## config.mk

```make
export PLATFORM = ihp-sg13g2
export DESIGN_NAME = bus_arbiter_rr_flat
export DESIGN_NICKNAME = d
export VERILOG_FILES = /design/src/rtl/bus_arbiter_rr_if.sv /design/src/rtl/bus_arbiter_rr.sv /design/src/flat_wrapper.sv
export SDC_FILE = /design/constraint.sdc
export NUM_CORES = 1
export LEC_CHECK = 0
export ABC_AREA = 1
export BUFFER_PORTS_ARGS = -buffer_cell sg13g2_buf_4
export CAP_MARGIN = 20
export CORE_UTILIZATION = 67
export CTS_BUF_LIST = sg13g2_buf_4
export DETAILED_ROUTE_END_ITERATION = 16
export PLACE_DENSITY = 0.95
export SYNTH_ARGS = -nofsm -noshare
export SYNTH_HDL_FRONTEND = slang
export SYNTH_SLANG_ARGS = --single-unit
```

## constraint.sdc

```tcl
create_clock -name clk -period 5 [get_ports clk]
set_clock_uncertainty 0.1 [all_clocks]
set_input_delay 0 -clock clk [delete_from_list [all_inputs] [get_ports clk]]
set_output_delay 0 -clock clk [all_outputs]
set_load 0.02 [all_outputs]
```

## src/rtl/bus_arbiter_rr_if.sv

```systemverilog
// Bus-arbiter handshake bundle: per-source requests in, registered grant/encoding out.
// The master modport belongs to the requesting side; the slave modport belongs to the arbiter.
interface bus_arbiter_rr_if #(
    parameter int unsigned NUM_REQ = 24,
    parameter int unsigned CODE_W  = 5
);
    logic [NUM_REQ-1:0] req;
    logic [NUM_REQ-1:0] grant;
    logic [CODE_W-1:0]  bus_code;
    logic               bus_valid;
    logic               timeout;

    modport master (
        output req,
        input  grant, bus_code, bus_valid, timeout
    );

    modport slave (
        input  req,
        output grant, bus_code, bus_valid, timeout
    );
endinterface

```

## src/rtl/bus_arbiter_rr.sv

```systemverilog
// Round-robin CPU-bus source arbiter: registered one-hot grant, one dead cycle between owners.
// Define BUS_ARB_TIMEOUT_EN to enforce MAX_HOLD with a one-cycle timeout pulse on forced release.
module bus_arbiter_rr #(
    parameter int unsigned NUM_REQ  = 24,
    parameter int unsigned CODE_W   = 5,
    parameter int unsigned MAX_HOLD = 16
) (
    input  logic             clk,
    input  logic             clear_n,
    bus_arbiter_rr_if.slave  bus
);

    if ((1 << CODE_W) < NUM_REQ) begin : g_bad_code_w
        $error("CODE_W too narrow for NUM_REQ");
    end
    if (MAX_HOLD < 2 || MAX_HOLD > 255) begin : g_bad_max_hold
        $error("MAX_HOLD outside 2..255");
    end

    typedef enum logic [1:0] {
        IDLE,
        OWN,
        TURN
    } state_e;

    state_e             state_q, state_d;
    logic [NUM_REQ-1:0] grant_q, grant_d;
    logic [CODE_W-1:0]  code_q,  code_d;
    logic [CODE_W-1:0]  ptr_q,   ptr_d;
    logic               valid_q, valid_d;

    logic               win_found;
    logic [CODE_W-1:0]  win_idx;
    logic               hold_hit;

`ifdef BUS_ARB_TIMEOUT_EN
    logic [7:0] hold_q, hold_d;
    logic       timeout_q, timeout_d;

    assign hold_hit = (hold_q >= 8'(MAX_HOLD - 1));
`else
    assign hold_hit = 1'b0;
`endif

    // Search upward from ptr+1, wrapping, so the last winner has lowest priority.
    always_comb begin
        int unsigned idx;
        logic [CODE_W-1:0] sel;
        idx       = 0;
        sel       = '0;
        win_found = 1'b0;
        win_idx   = '0;
        for (int unsigned off = 1; off <= NUM_REQ; off++) begin
            idx = 32'(ptr_q) + off;
            if (idx >= NUM_REQ) begin
                idx = idx - NUM_REQ;
            end
            sel = CODE_W'(idx);
            if (!win_found && bus.req[sel]) begin
                win_found = 1'b1;
                win_idx   = sel;
            end
        end
    end

    always_comb begin
        state_d = state_q;
        grant_d = grant_q;
        code_d  = code_q;
        valid_d = valid_q;
        ptr_d   = ptr_q;
`ifdef BUS_ARB_TIMEOUT_EN
        hold_d    = hold_q;
        timeout_d = 1'b0;
`endif
        unique case (state_q)
            IDLE, TURN: begin
                if (win_found) begin
                    grant_d = NUM_REQ'(1) << win_idx;
                    code_d  = win_idx;
                    valid_d = 1'b1;
                    ptr_d   = win_idx;
                    state_d = OWN;
`ifdef BUS_ARB_TIMEOUT_EN
                    hold_d  = '0;
`endif
                end else begin
                    state_d = IDLE;
                end
            end
            OWN: begin
                if (!bus.req[code_q] || hold_hit) begin
                    grant_d = '0;
                    code_d  = '0;
                    valid_d = 1'b0;
                    state_d = TURN;
`ifdef BUS_ARB_TIMEOUT_EN
                    timeout_d = bus.req[code_q] && hold_hit;
`endif
                end
`ifdef BUS_ARB_TIMEOUT_EN
                if (hold_q < 8'(MAX_HOLD - 1)) begin
                    hold_d = hold_q + 8'd1;
                end
`endif
            end
            default: begin
                state_d = IDLE;
                grant_d = '0;
                code_d  = '0;
                valid_d = 1'b0;
            end
        endcase
    end

    always_ff @(posedge clk or negedge clear_n) begin
        if (!clear_n) begin
            state_q <= IDLE;
            grant_q <= '0;
            code_q  <= '0;
            valid_q <= 1'b0;
            ptr_q   <= CODE_W'(NUM_REQ - 1);
        end else begin
            state_q <= state_d;
            grant_q <= grant_d;
            code_q  <= code_d;
            valid_q <= valid_d;
            ptr_q   <= ptr_d;
        end
    end

`ifdef BUS_ARB_TIMEOUT_EN
    always_ff @(posedge clk or negedge clear_n) begin
        if (!clear_n) begin
            hold_q    <= '0;
            timeout_q <= 1'b0;
        end else begin
            hold_q    <= hold_d;
            timeout_q <= timeout_d;
        end
    end

    assign bus.timeout = timeout_q;
`else
    assign bus.timeout = 1'b0;
`endif

    assign bus.grant     = grant_q;
    assign bus.bus_code  = code_q;
    assign bus.bus_valid = valid_q;

endmodule

```

## src/flat_wrapper.sv

```systemverilog
// flat-port wrapper written by rule: the top's interface ports become plain ports
module bus_arbiter_rr_flat 
#(
    parameter int unsigned NUM_REQ  = 24,
    parameter int unsigned CODE_W   = 5,
    parameter int unsigned MAX_HOLD = 16
)
  (clk, clear_n, bus_req, bus_grant, bus_bus_code, bus_bus_valid, bus_timeout);
  bus_arbiter_rr_if #(.NUM_REQ(NUM_REQ), .CODE_W(CODE_W)) bus_i ();
  input  logic clk;
  input  logic clear_n;
  input wire logic [$bits(bus_i.req)-1:0] bus_req;
  output wire logic [$bits(bus_i.grant)-1:0] bus_grant;
  output wire logic [$bits(bus_i.bus_code)-1:0] bus_bus_code;
  output wire logic [$bits(bus_i.bus_valid)-1:0] bus_bus_valid;
  output wire logic [$bits(bus_i.timeout)-1:0] bus_timeout;
  assign bus_i.req = bus_req;
  assign bus_grant = bus_i.grant;
  assign bus_bus_code = bus_i.bus_code;
  assign bus_bus_valid = bus_i.bus_valid;
  assign bus_timeout = bus_i.timeout;
  bus_arbiter_rr #(.NUM_REQ(NUM_REQ), .CODE_W(CODE_W), .MAX_HOLD(MAX_HOLD)) u_core (.clk(clk), .clear_n(clear_n), .bus(bus_i));
endmodule
```

==> results of run 1 <==
## cell families after synthesis
logic type	synth area share [%]
other cells	0.0865
xor+xnor	0.519
compound gates	12.0
buf+inv	9.38
mux	0.216
flops	21.6
simple gates	56.2
## stage by stage
step                      instance area, um2  instances  utilization, %
after global placement                  9230        912            75.6
after global routing                    9400        925            77.0
final                                   9400        925            77.0
after CTS                               9400        925            77.0
after detailed placement                9230        912            75.6
after floorplan                         8390        846               -
## cells in the mapped netlist
cell type        instances  area share [%]
sg13g2_inv_1            95             6.2
sg13g2_mux2_1            1            0.22
sg13g2_a21o_1            8             1.2
sg13g2_nor3_2            7             1.4
sg13g2_nor2_2            6            0.78
sg13g2_and3_1            3            0.45
sg13g2_nor2b_1          16             1.7
sg13g2_dfrbpq_1         37              22
sg13g2_nor3_1           14             1.5
sg13g2_a22oi_1           9             1.2
sg13g2_xnor2_1           2            0.35
sg13g2_nand2_2           2            0.26
sg13g2_nand2b_1          9            0.97
sg13g2_o21ai_1          46             5.0
sg13g2_or2_1             1            0.11
sg13g2_nor2b_2           4            0.61
sg13g2_nand3_1         131              14
sg13g2_tielo             1           0.086
sg13g2_nand3b_1          4            0.61
sg13g2_nor2_1           81             7.0
sg13g2_xor2_1            1            0.17
sg13g2_buf_4             1            0.17
sg13g2_and2_1           13             1.4
sg13g2_buf_8             1            0.28
sg13g2_buf_2             8            0.86
sg13g2_nand2_1         256              22
sg13g2_nor4_1            3            0.39
sg13g2_inv_2             1           0.086
sg13g2_a21oi_1          43             4.6
sg13g2_nand4_1          21             2.7
sg13g2_buf_1            21             1.8
## path summary, 6_finish.rpt
kind / slack, ns / endpoint
hold reg to reg: 0.20 / u_core.bus.grant[4]
setup / recovery: 0.75 / u_core.bus.bus_valid
min in group asynchronous: 0.25 / u_core.bus.grant[22]
setup reg to reg: 0.75 / u_core.bus.bus_valid
max in group asynchronous: 3.79 / u_core.state_q[1]
hold / removal: 0.20 / u_core.bus.grant[4]
## critical path, stage by stage, from the launching register on
cell and delay [ns]:
sg13g2_dfrbpq_1 0.29, sg13g2_buf_1 0.20, sg13g2_inv_1 0.17, sg13g2_buf_1 0.17
sg13g2_nand2_1 0.07, sg13g2_nand2_1 0.10, sg13g2_a21oi_1 0.20, sg13g2_nor2_1 0.16
sg13g2_nand2_1 0.07, sg13g2_nand3_1 0.18, sg13g2_nor2_2 0.11, sg13g2_nand4_1 0.20
sg13g2_nor3_2 0.14, sg13g2_nand4_1 0.19, sg13g2_nor3_1 0.18, sg13g2_nand4_1 0.13
sg13g2_nor3_1 0.12, sg13g2_nand4_1 0.17, sg13g2_nor3_2 0.17, sg13g2_nand3b_1 0.17
sg13g2_o21ai_1 0.28, sg13g2_buf_1 0.25, sg13g2_inv_1 0.17, sg13g2_o21ai_1 0.13
## routing by layer
layer / GRT usage (%) / routed length (um) / vias up
Metal1: - / - / 2941
Metal2: 36.7 / 9930 / 2799
Metal3: 22.0 / 9850 / 636
Metal4: 1.69 / 3400 / 40
Metal5: 0 / 240 / -
## state kept, by name, indices dropped and copies added (netlist names)
register              flops
u_core.bus.bus_code       5
u_core.bus.grant         24
u_core.state_q            2
u_core.ptr_q              5
u_core.bus.bus_valid      1
## cell type report
class	count	area, um2	area share, %
clock buffer	9	131	1.39
clock inverter	3	16.3	0.174
inverter	96	524	5.58
multi-input combinational	681	5790	61.6
sequential	37	1810	19.3
tie	1	7.26	0.0772
timing repair buffer	98	1120	11.9
==> impl_metrics.yaml, run 1 <==
detailed_routing:
  routed_via_density: 6.94
  detail_routed_net_length_per_standard_cell_um: 25.3
  drt_total_wl_mm: 23.4
  dr_total_vias: 6416
  route.antenna.remaining_nets: 0
  remaining_drc_errors: 0
  drt_pre_antenna_iters: 5
  detail_route.iter0.violations: 898
clock_network:
  clk-insertion-delay-late_ns: 0.22
  clock_path_buffers: 2
  clk_pin_slew_worst_paths_ns: 0.04
  cts_buffers: 9
  cts_hold_repair.buffers: 1
  clock-sinks: 37
  cts_tree: "built"
  ctsResizeCount: 0
  cts_max_level: 3
  cts_setup_buffers: 0
  clockRootBuffer: "sg13g2_buf_4"
timing:
  fin_crit_sh_pct: 85.1
  relSlewSlack_pct: 84.5
  setup_viol: 0
  final.setup.worst_slack_ns: 0.747
  holdWs_ns: 0.204
  drv_slew: 0
  hold_viol: 0
  fanout_violations: 0
  tns_ns: 0
  worst_slew_pin_slew_ns: 0.388
  layout_min_cycle_time_ns: 4.25
  fmax_mhz: 235
  grt_setup_unrepaired: "no"
grt:
  grt_pass1_wl_mm: 37.0
  maximum_number_of_pins_on_one_net_before_global_route_repair: 9
  grt_pass1_vias: 5858
  antenna_violations_before_repair: 0
  grt.total_usage_pct: 14.6
  grt_overflow_total: 0
worst_setup_path:
  crit_path_max_fanout: 8
  cp_data_required_time_ns: 4.98
  startpoint: "u_core.ptr_q[0]"
  crit-reg2reg-launch: "u_core.ptr_q[0]"
  crit_type: "flop to flop"
  critPathArrivalTime_ns: 4.23
  crit_path_start_kind: "flop"
  reg2regPathDepth: 23
  cp-end-kind: "flop"
synthesis:
  synth.distinct_cells: 31
  synth.ff_latch_count: 37
  syn-num-nets: 872
  netlist_area_um2: 8390
  post_synth_inst_count: 846
  synth-warning-count: 1
  proportion_of_synthesized_chip_area_in_sequential_cells_pct: 21.6
  syn_avg_cell_area_um2: 9.92
floorplan:
  std_cell_rows: 29
  floorplan.initialDensity_pct: 68.8
  floorplan.die.height_um: 147
  core-area_um2: 12200
  fp.dieW_um: 147
  die_area_um2: 21600
  ioPinCount: 57
  tapcell.inserted: 0
cells_and_area:
  nNetsFinal: 950
  post_route_cells_drive_above_1_share_pct: 9.08
  diode_insertion_count_for_antenna_repair: 0
  filler_cell_count: 565
  layout_commonest_cell: "sg13g2_nand2_1"
  synthToLayoutAreaGrowth_pct: 12.0
  layout.cells.most_common_list: "256 x sg13g2_nand2_1, 131 x sg13g2_nand3_1, 98 x sg13g2_inv_1"
hold_path:
  worst_hold_path.num_cells: 2
  min-delay-start: "u_core.bus.grant[4]"
  worstHoldPathType: "flop to flop"
place:
  dp_hpwl_mm: 19.7
  gpl.final_weighted_congestion: 0.718
  preCtsSetupSlack_ns: 0.906
  port-buffer-count: 55
outcome:
  run_status: "finished, final reports clean"
run:
  maxCapViolations: 0
Power of run 1 is left out: the tool's default activity adds up to more than one toggle a clock period on the data nets, which glitch-free logic cannot reach.
==> run 2, diff against run 1 <==
--- a/config.mk
+++ b/config.mk
@@ -11,7 +11,8 @@
 export CORE_UTILIZATION = 67
 export CTS_BUF_LIST = sg13g2_buf_4
 export DETAILED_ROUTE_END_ITERATION = 16
-export PLACE_DENSITY = 0.95
+export GPL_TIMING_DRIVEN = 0
+export PLACE_DENSITY = 0.89
 export SYNTH_ARGS = -nofsm -noshare
 export SYNTH_HDL_FRONTEND = slang
 export SYNTH_SLANG_ARGS = --single-unit
==> run 2 against run 1 <==
  * Setup slack better by 0.0017 ns
  * Register-to-register slack about the same
  * First-iteration DRC count down 10%
  * Count of clock-buffer cells in the layout unchanged
  * Critical endpoint is now u_core.bus.grant[14]
  * Global-route usage up 0.31 points
  * Worst hold slack worse by 0.0021 ns
  * Critical path type unchanged
==> impl_metrics.yaml, run 2 (synthesis gave the netlist of run 1 again) <==
worst_setup_path:
  crit_path_start_kind: "flop"
  crit_type: "flop to flop"
  critPathArrivalTime_ns: 4.23
  crit_path_max_fanout: 8
  cp_data_required_time_ns: 4.97
  cp-end-kind: "flop"
detailed_routing:
  route.antenna.remaining_nets: 0
  detail_routed_net_length_per_standard_cell_um: 24.8
  routed_via_density: 6.69
  dr_total_vias: 6338
  remaining_drc_errors: 0
  drt_total_wl_mm: 23.5
  drt_pre_antenna_iters: 5
  detail_route.iter0.violations: 804
clock_network:
  clk-insertion-delay-late_ns: 0.22
  clockRootBuffer: "sg13g2_buf_4"
  cts_tree: "built"
  cts_max_level: 3
  ctsResizeCount: 0
  cts_buffers: 9
  cts_setup_buffers: 0
  cts_hold_repair.buffers: 1
  clk_pin_slew_worst_paths_ns: 0.04
  clock_path_buffers: 2
  clock-sinks: 37
cells_and_area:
  largest_register_ff_count: 24
  diode_insertion_count_for_antenna_repair: 0
  synthToLayoutAreaGrowth_pct: 14.4
  layout.cells.most_common_list: "256 x sg13g2_nand2_1, 131 x sg13g2_nand3_1, 98 x sg13g2_inv_1"
  filler_cell_count: 589
  nNetsFinal: 973
  layout_commonest_cell: "sg13g2_nand2_1"
  post_route_cells_drive_above_1_share_pct: 9.92
place:
  gpl.final_weighted_congestion: 0.647
  dp_hpwl_mm: 19.8
  port-buffer-count: 55
grt:
  grt.total_usage_pct: 14.9
  antenna_violations_before_repair: 0
  grt_overflow_total: 0
  maximum_number_of_pins_on_one_net_before_global_route_repair: 9
  grt_pass1_wl_mm: 37.0
  grt_pass1_vias: 5787
floorplan:
  die_area_um2: 21600
  ioPinCount: 57
  floorplan.initialDensity_pct: 68.8
  floorplan.die.height_um: 147
  fp.dieW_um: 147
  core-area_um2: 12200
  tapcell.inserted: 0
  std_cell_rows: 29
timing:
  layout_min_cycle_time_ns: 4.25
  fanout_violations: 0
  setup_viol: 0
  worst_slew_pin_slew_ns: 0.401
  holdWs_ns: 0.202
  relSlewSlack_pct: 84.0
  hold_viol: 0
  grt_setup_unrepaired: "no"
  fin_crit_sh_pct: 85.0
  drv_slew: 0
  fmax_mhz: 235
  tns_ns: 0
outcome:
  run_status: "finished, final reports clean"
hold_path:
  worstHoldPathType: "input port to flop"
run:
  maxCapViolations: 0
## run 2: cell count changes in the layout (fill, tap and decap cells not counted), sizes merged
cell  change
buf      +23
## run 2: layout make-up
cell class                      instances  area, um2  area share [%]
Sequential cell                        37       1810            18.9
Multi-Input combinational cell        681       5790            60.3
Inverter                               96        524            5.46
Clock inverter                          3       16.3           0.170
Tie cell                                1       7.26          0.0756
Buffer                                 31        263            2.74
Clock buffer                            9        131            1.36
Timing Repair Buffer                   90       1060            11.1
## run 2: through the flow
step           utilization (%)  setup slack, ns  cells  instance area [um2]
2_1_floorplan                -             2.09    846                 8390
3_3_place_gp              75.3             1.41    901                 9190
3_5_place_dp              77.3            0.916    935                 9440
4_1_cts                   78.7            0.900    948                 9600
5_1_grt                   78.7            0.358    948                 9600
6_report                  78.7            0.749    948                 9600
## run 2: critical path, cell delays in order, from the launching register on
cell and delay, ns:
sg13g2_dfrbpq_1 0.20, sg13g2_buf_4 0.10, sg13g2_buf_1 0.18, sg13g2_xor2_1 0.31
sg13g2_buf_2 0.18, sg13g2_buf_1 0.17, sg13g2_nor2_1 0.07, sg13g2_nor2b_1 0.11
sg13g2_nand2_1 0.09, sg13g2_nand3_1 0.05, sg13g2_nor2b_1 0.20, sg13g2_nand3_1 0.20
sg13g2_nor3_2 0.13, sg13g2_nand3_1 0.15, sg13g2_nor3_2 0.09, sg13g2_nand3_1 0.13
sg13g2_nor3_2 0.16, sg13g2_nand4_1 0.30, sg13g2_nor3_2 0.17, sg13g2_nand4_1 0.20
sg13g2_inv_2 0.09, sg13g2_nand2b_1 0.07, sg13g2_nand3_1 0.06, sg13g2_nor3_2 0.09
sg13g2_nor2_2 0.11, sg13g2_buf_1 0.20, sg13g2_nand2_1 0.13, sg13g2_o21ai_1 0.08
## run 2: path summary, 6_finish.rpt
kind	slack, ns	start	endpoint	depth (start not counted)
worst max-delay path	0.75	u_core.ptr_q[1]	u_core.bus.grant[14]	27
worst min-delay path	0.20	bus_req[11]	u_core.state_q[0]	7
worst max register to register	0.75	u_core.ptr_q[1]	u_core.bus.grant[14]	27
worst min register to register	0.20	u_core.bus.grant[3]	u_core.bus.grant[3]	2
max in group asynchronous	3.75	clear_n	u_core.bus.grant[12]	5
min in group asynchronous	0.24	clear_n	u_core.bus.grant[8]	2
## run 2: layer usage
| layer | vias up | global-route usage (%) | wire (um) |
|---|---|---|---|
| Metal3 | 511 | 23.3 | 10400 |
| Metal5 | - | 0 | 136 |
| Metal4 | 26 | 2.21 | 2940 |
| Metal1 | 2987 | - | - |
| Metal2 | 2814 | 35.8 | 10000 |
Power of run 2 is left out for the same reason.
==> run 3, diff against run 2 <==
--- a/config.mk
+++ b/config.mk
@@ -9,7 +9,7 @@
 export BUFFER_PORTS_ARGS = -buffer_cell sg13g2_buf_4
 export CAP_MARGIN = 20
 export CORE_UTILIZATION = 67
-export CTS_BUF_LIST = sg13g2_buf_4
+export CTS_BUF_LIST = sg13g2_buf_16
 export DETAILED_ROUTE_END_ITERATION = 16
 export GPL_TIMING_DRIVEN = 0
 export PLACE_DENSITY = 0.89
==> run 3 against run 2 <==
  * Setup slack got worse by 0.043 ns
  * Design area increased by 2.9%
  * Count of clock-buffer cells in the layout unchanged
  * Register-to-register slack got worse by 0.04 ns
  * Critical path depth decreased by 3
  * Global-route usage increased by 0.53 points
  * Worst hold slack got worse by 0.0027 ns
  * Highest routed layer unchanged
==> impl_metrics.yaml, run 3 (synthesis gave the netlist of run 1 again) <==
detailed_routing:
  drt_total_wl_mm: 24.4
  route.antenna.remaining_nets: 0
  remaining_drc_errors: 0
  detail_routed_net_length_per_standard_cell_um: 25.7
  dr_total_vias: 6473
  routed_via_density: 6.83
  drt_pre_antenna_iters: 5
  detail_route.iter0.violations: 797
floorplan:
  floorplan.initialDensity_pct: 68.8
  floorplan.die.height_um: 147
  core-area_um2: 12200
  die_area_um2: 21600
  fp.dieW_um: 147
  std_cell_rows: 29
  tapcell.inserted: 0
  ioPinCount: 57
clock_network:
  clockRootBuffer: "sg13g2_buf_16"
  clk-insertion-delay-late_ns: 0.16
  cts_buffers: 9
  clk_pin_slew_worst_paths_ns: 0.02
  clock-sinks: 37
  cts_tree: "built"
  cts_hold_repair.buffers: 1
  ctsResizeCount: 0
  clock_path_buffers: 2
  cts_max_level: 3
  cts_setup_buffers: 0
timing:
  layout_min_cycle_time_ns: 4.29
  hold_viol: 0
  grt_setup_unrepaired: "no"
  worst_slew_pin_slew_ns: 0.398
  fmax_mhz: 233
  fin_crit_sh_pct: 85.9
  relSlewSlack_pct: 84.1
  tns_ns: 0
  fanout_violations: 0
  setup_viol: 0
  drv_slew: 0
  holdWs_ns: 0.199
worst_setup_path:
  crit_type: "flop to flop"
  reg2reg_slack_ns: 0.71
  cp_data_required_time_ns: 4.93
  crit_path_start_kind: "flop"
  cp-end-kind: "flop"
  critPathArrivalTime_ns: 4.23
  crit_path_max_fanout: 8
run:
  maxCapViolations: 0
place:
  port-buffer-count: 55
  post-place-cells: 935
  detailed_place.area_um2: 9440
  gpl.final_weighted_congestion: 0.647
  dp_hpwl_mm: 19.8
cells_and_area:
  layout.cells.most_common_list: "256 x sg13g2_nand2_1, 131 x sg13g2_nand3_1, 98 x sg13g2_inv_1"
  synthToLayoutAreaGrowth_pct: 17.7
  post_route_cells_drive_above_1_share_pct: 9.92
  layout_commonest_cell: "sg13g2_nand2_1"
  largest_register_ff_count: 24
  final_area_um2: 9880
  diode_insertion_count_for_antenna_repair: 0
  nNetsFinal: 973
  finalNonFillerCells: 948
grt:
  grt_overflow_total: 0
  antenna_violations_before_repair: 0
  grt_pass1_vias: 5885
  grt.total_usage_pct: 15.4
  grt_pass1_wl_mm: 38.3
  maximum_number_of_pins_on_one_net_before_global_route_repair: 9
outcome:
  run_status: "finished, final reports clean"
hold_path:
  worstHoldPathType: "flop to flop"
==> run 3: metrics by stage <==
step / setup WS, ns / util (%)
floorplan: 2.09 / -
global placement: 1.41 / 75.3
detailed placement: 0.916 / 77.3
CTS: 0.870 / 80.9
global route: 0.355 / 80.9
finish: 0.706 / 80.9
==> run 3: per-layer routing <==
metal   vias to the layer above  routed length, um  GRT usage, %
Metal5                        -                150             0
Metal1                     2984                  -             -
Metal2                     2920              10400          37.8
Metal3                      548              10600          23.7
Metal4                       21               3200          2.06
==> run 3: worst max-delay path, stage by stage (launching register included) <==
cell and delay [ns]:
sg13g2_dfrbpq_1 0.19, sg13g2_buf_4 0.10, sg13g2_buf_1 0.18, sg13g2_xor2_1 0.31, sg13g2_buf_2 0.18, sg13g2_buf_1 0.17, sg13g2_nor2_1 0.07, sg13g2_nor2b_1 0.12
sg13g2_nand2_1 0.09, sg13g2_nand3_1 0.05, sg13g2_nor2b_1 0.20, sg13g2_nand4_1 0.24, sg13g2_nor3_2 0.15, sg13g2_nand4_1 0.19, sg13g2_nor3_1 0.18, sg13g2_nand4_1 0.13
sg13g2_nor3_1 0.14, sg13g2_nand4_1 0.19, sg13g2_nor3_2 0.20, sg13g2_nand3b_1 0.19, sg13g2_o21ai_1 0.14, sg13g2_buf_1 0.18, sg13g2_buf_1 0.14, sg13g2_buf_1 0.19
sg13g2_a21o_1 0.17
==> run 3: final timing paths <==
path,start,to,cells after the start
worst max register to register,u_core.ptr_q[1],u_core.bus.bus_code[4],24
max in group asynchronous,clear_n,u_core.bus.grant[13],5
worst min register to register,u_core.bus.grant[4],u_core.bus.grant[4],2
min in group asynchronous,clear_n,u_core.bus.grant[9],2
worst max-delay path,u_core.ptr_q[1],u_core.bus.bus_code[4],24
worst min-delay path,u_core.bus.grant[4],u_core.bus.grant[4],2
==> run 3: area by class of cell <==
| type | count | area [um2] |
|---|---|---|
| multi-input cells | 681 | 5790 |
| fillers | 539 | 2330 |
| flip-flops and latches | 37 | 1810 |
| repair buffers | 90 | 1060 |
| inverters | 96 | 524 |
| clock buffers | 9 | 408 |
| plain buffers | 31 | 263 |
| clock inverters | 3 | 16.3 |
| tie cells | 1 | 7.26 |
Power of run 3 is left out for the same reason.
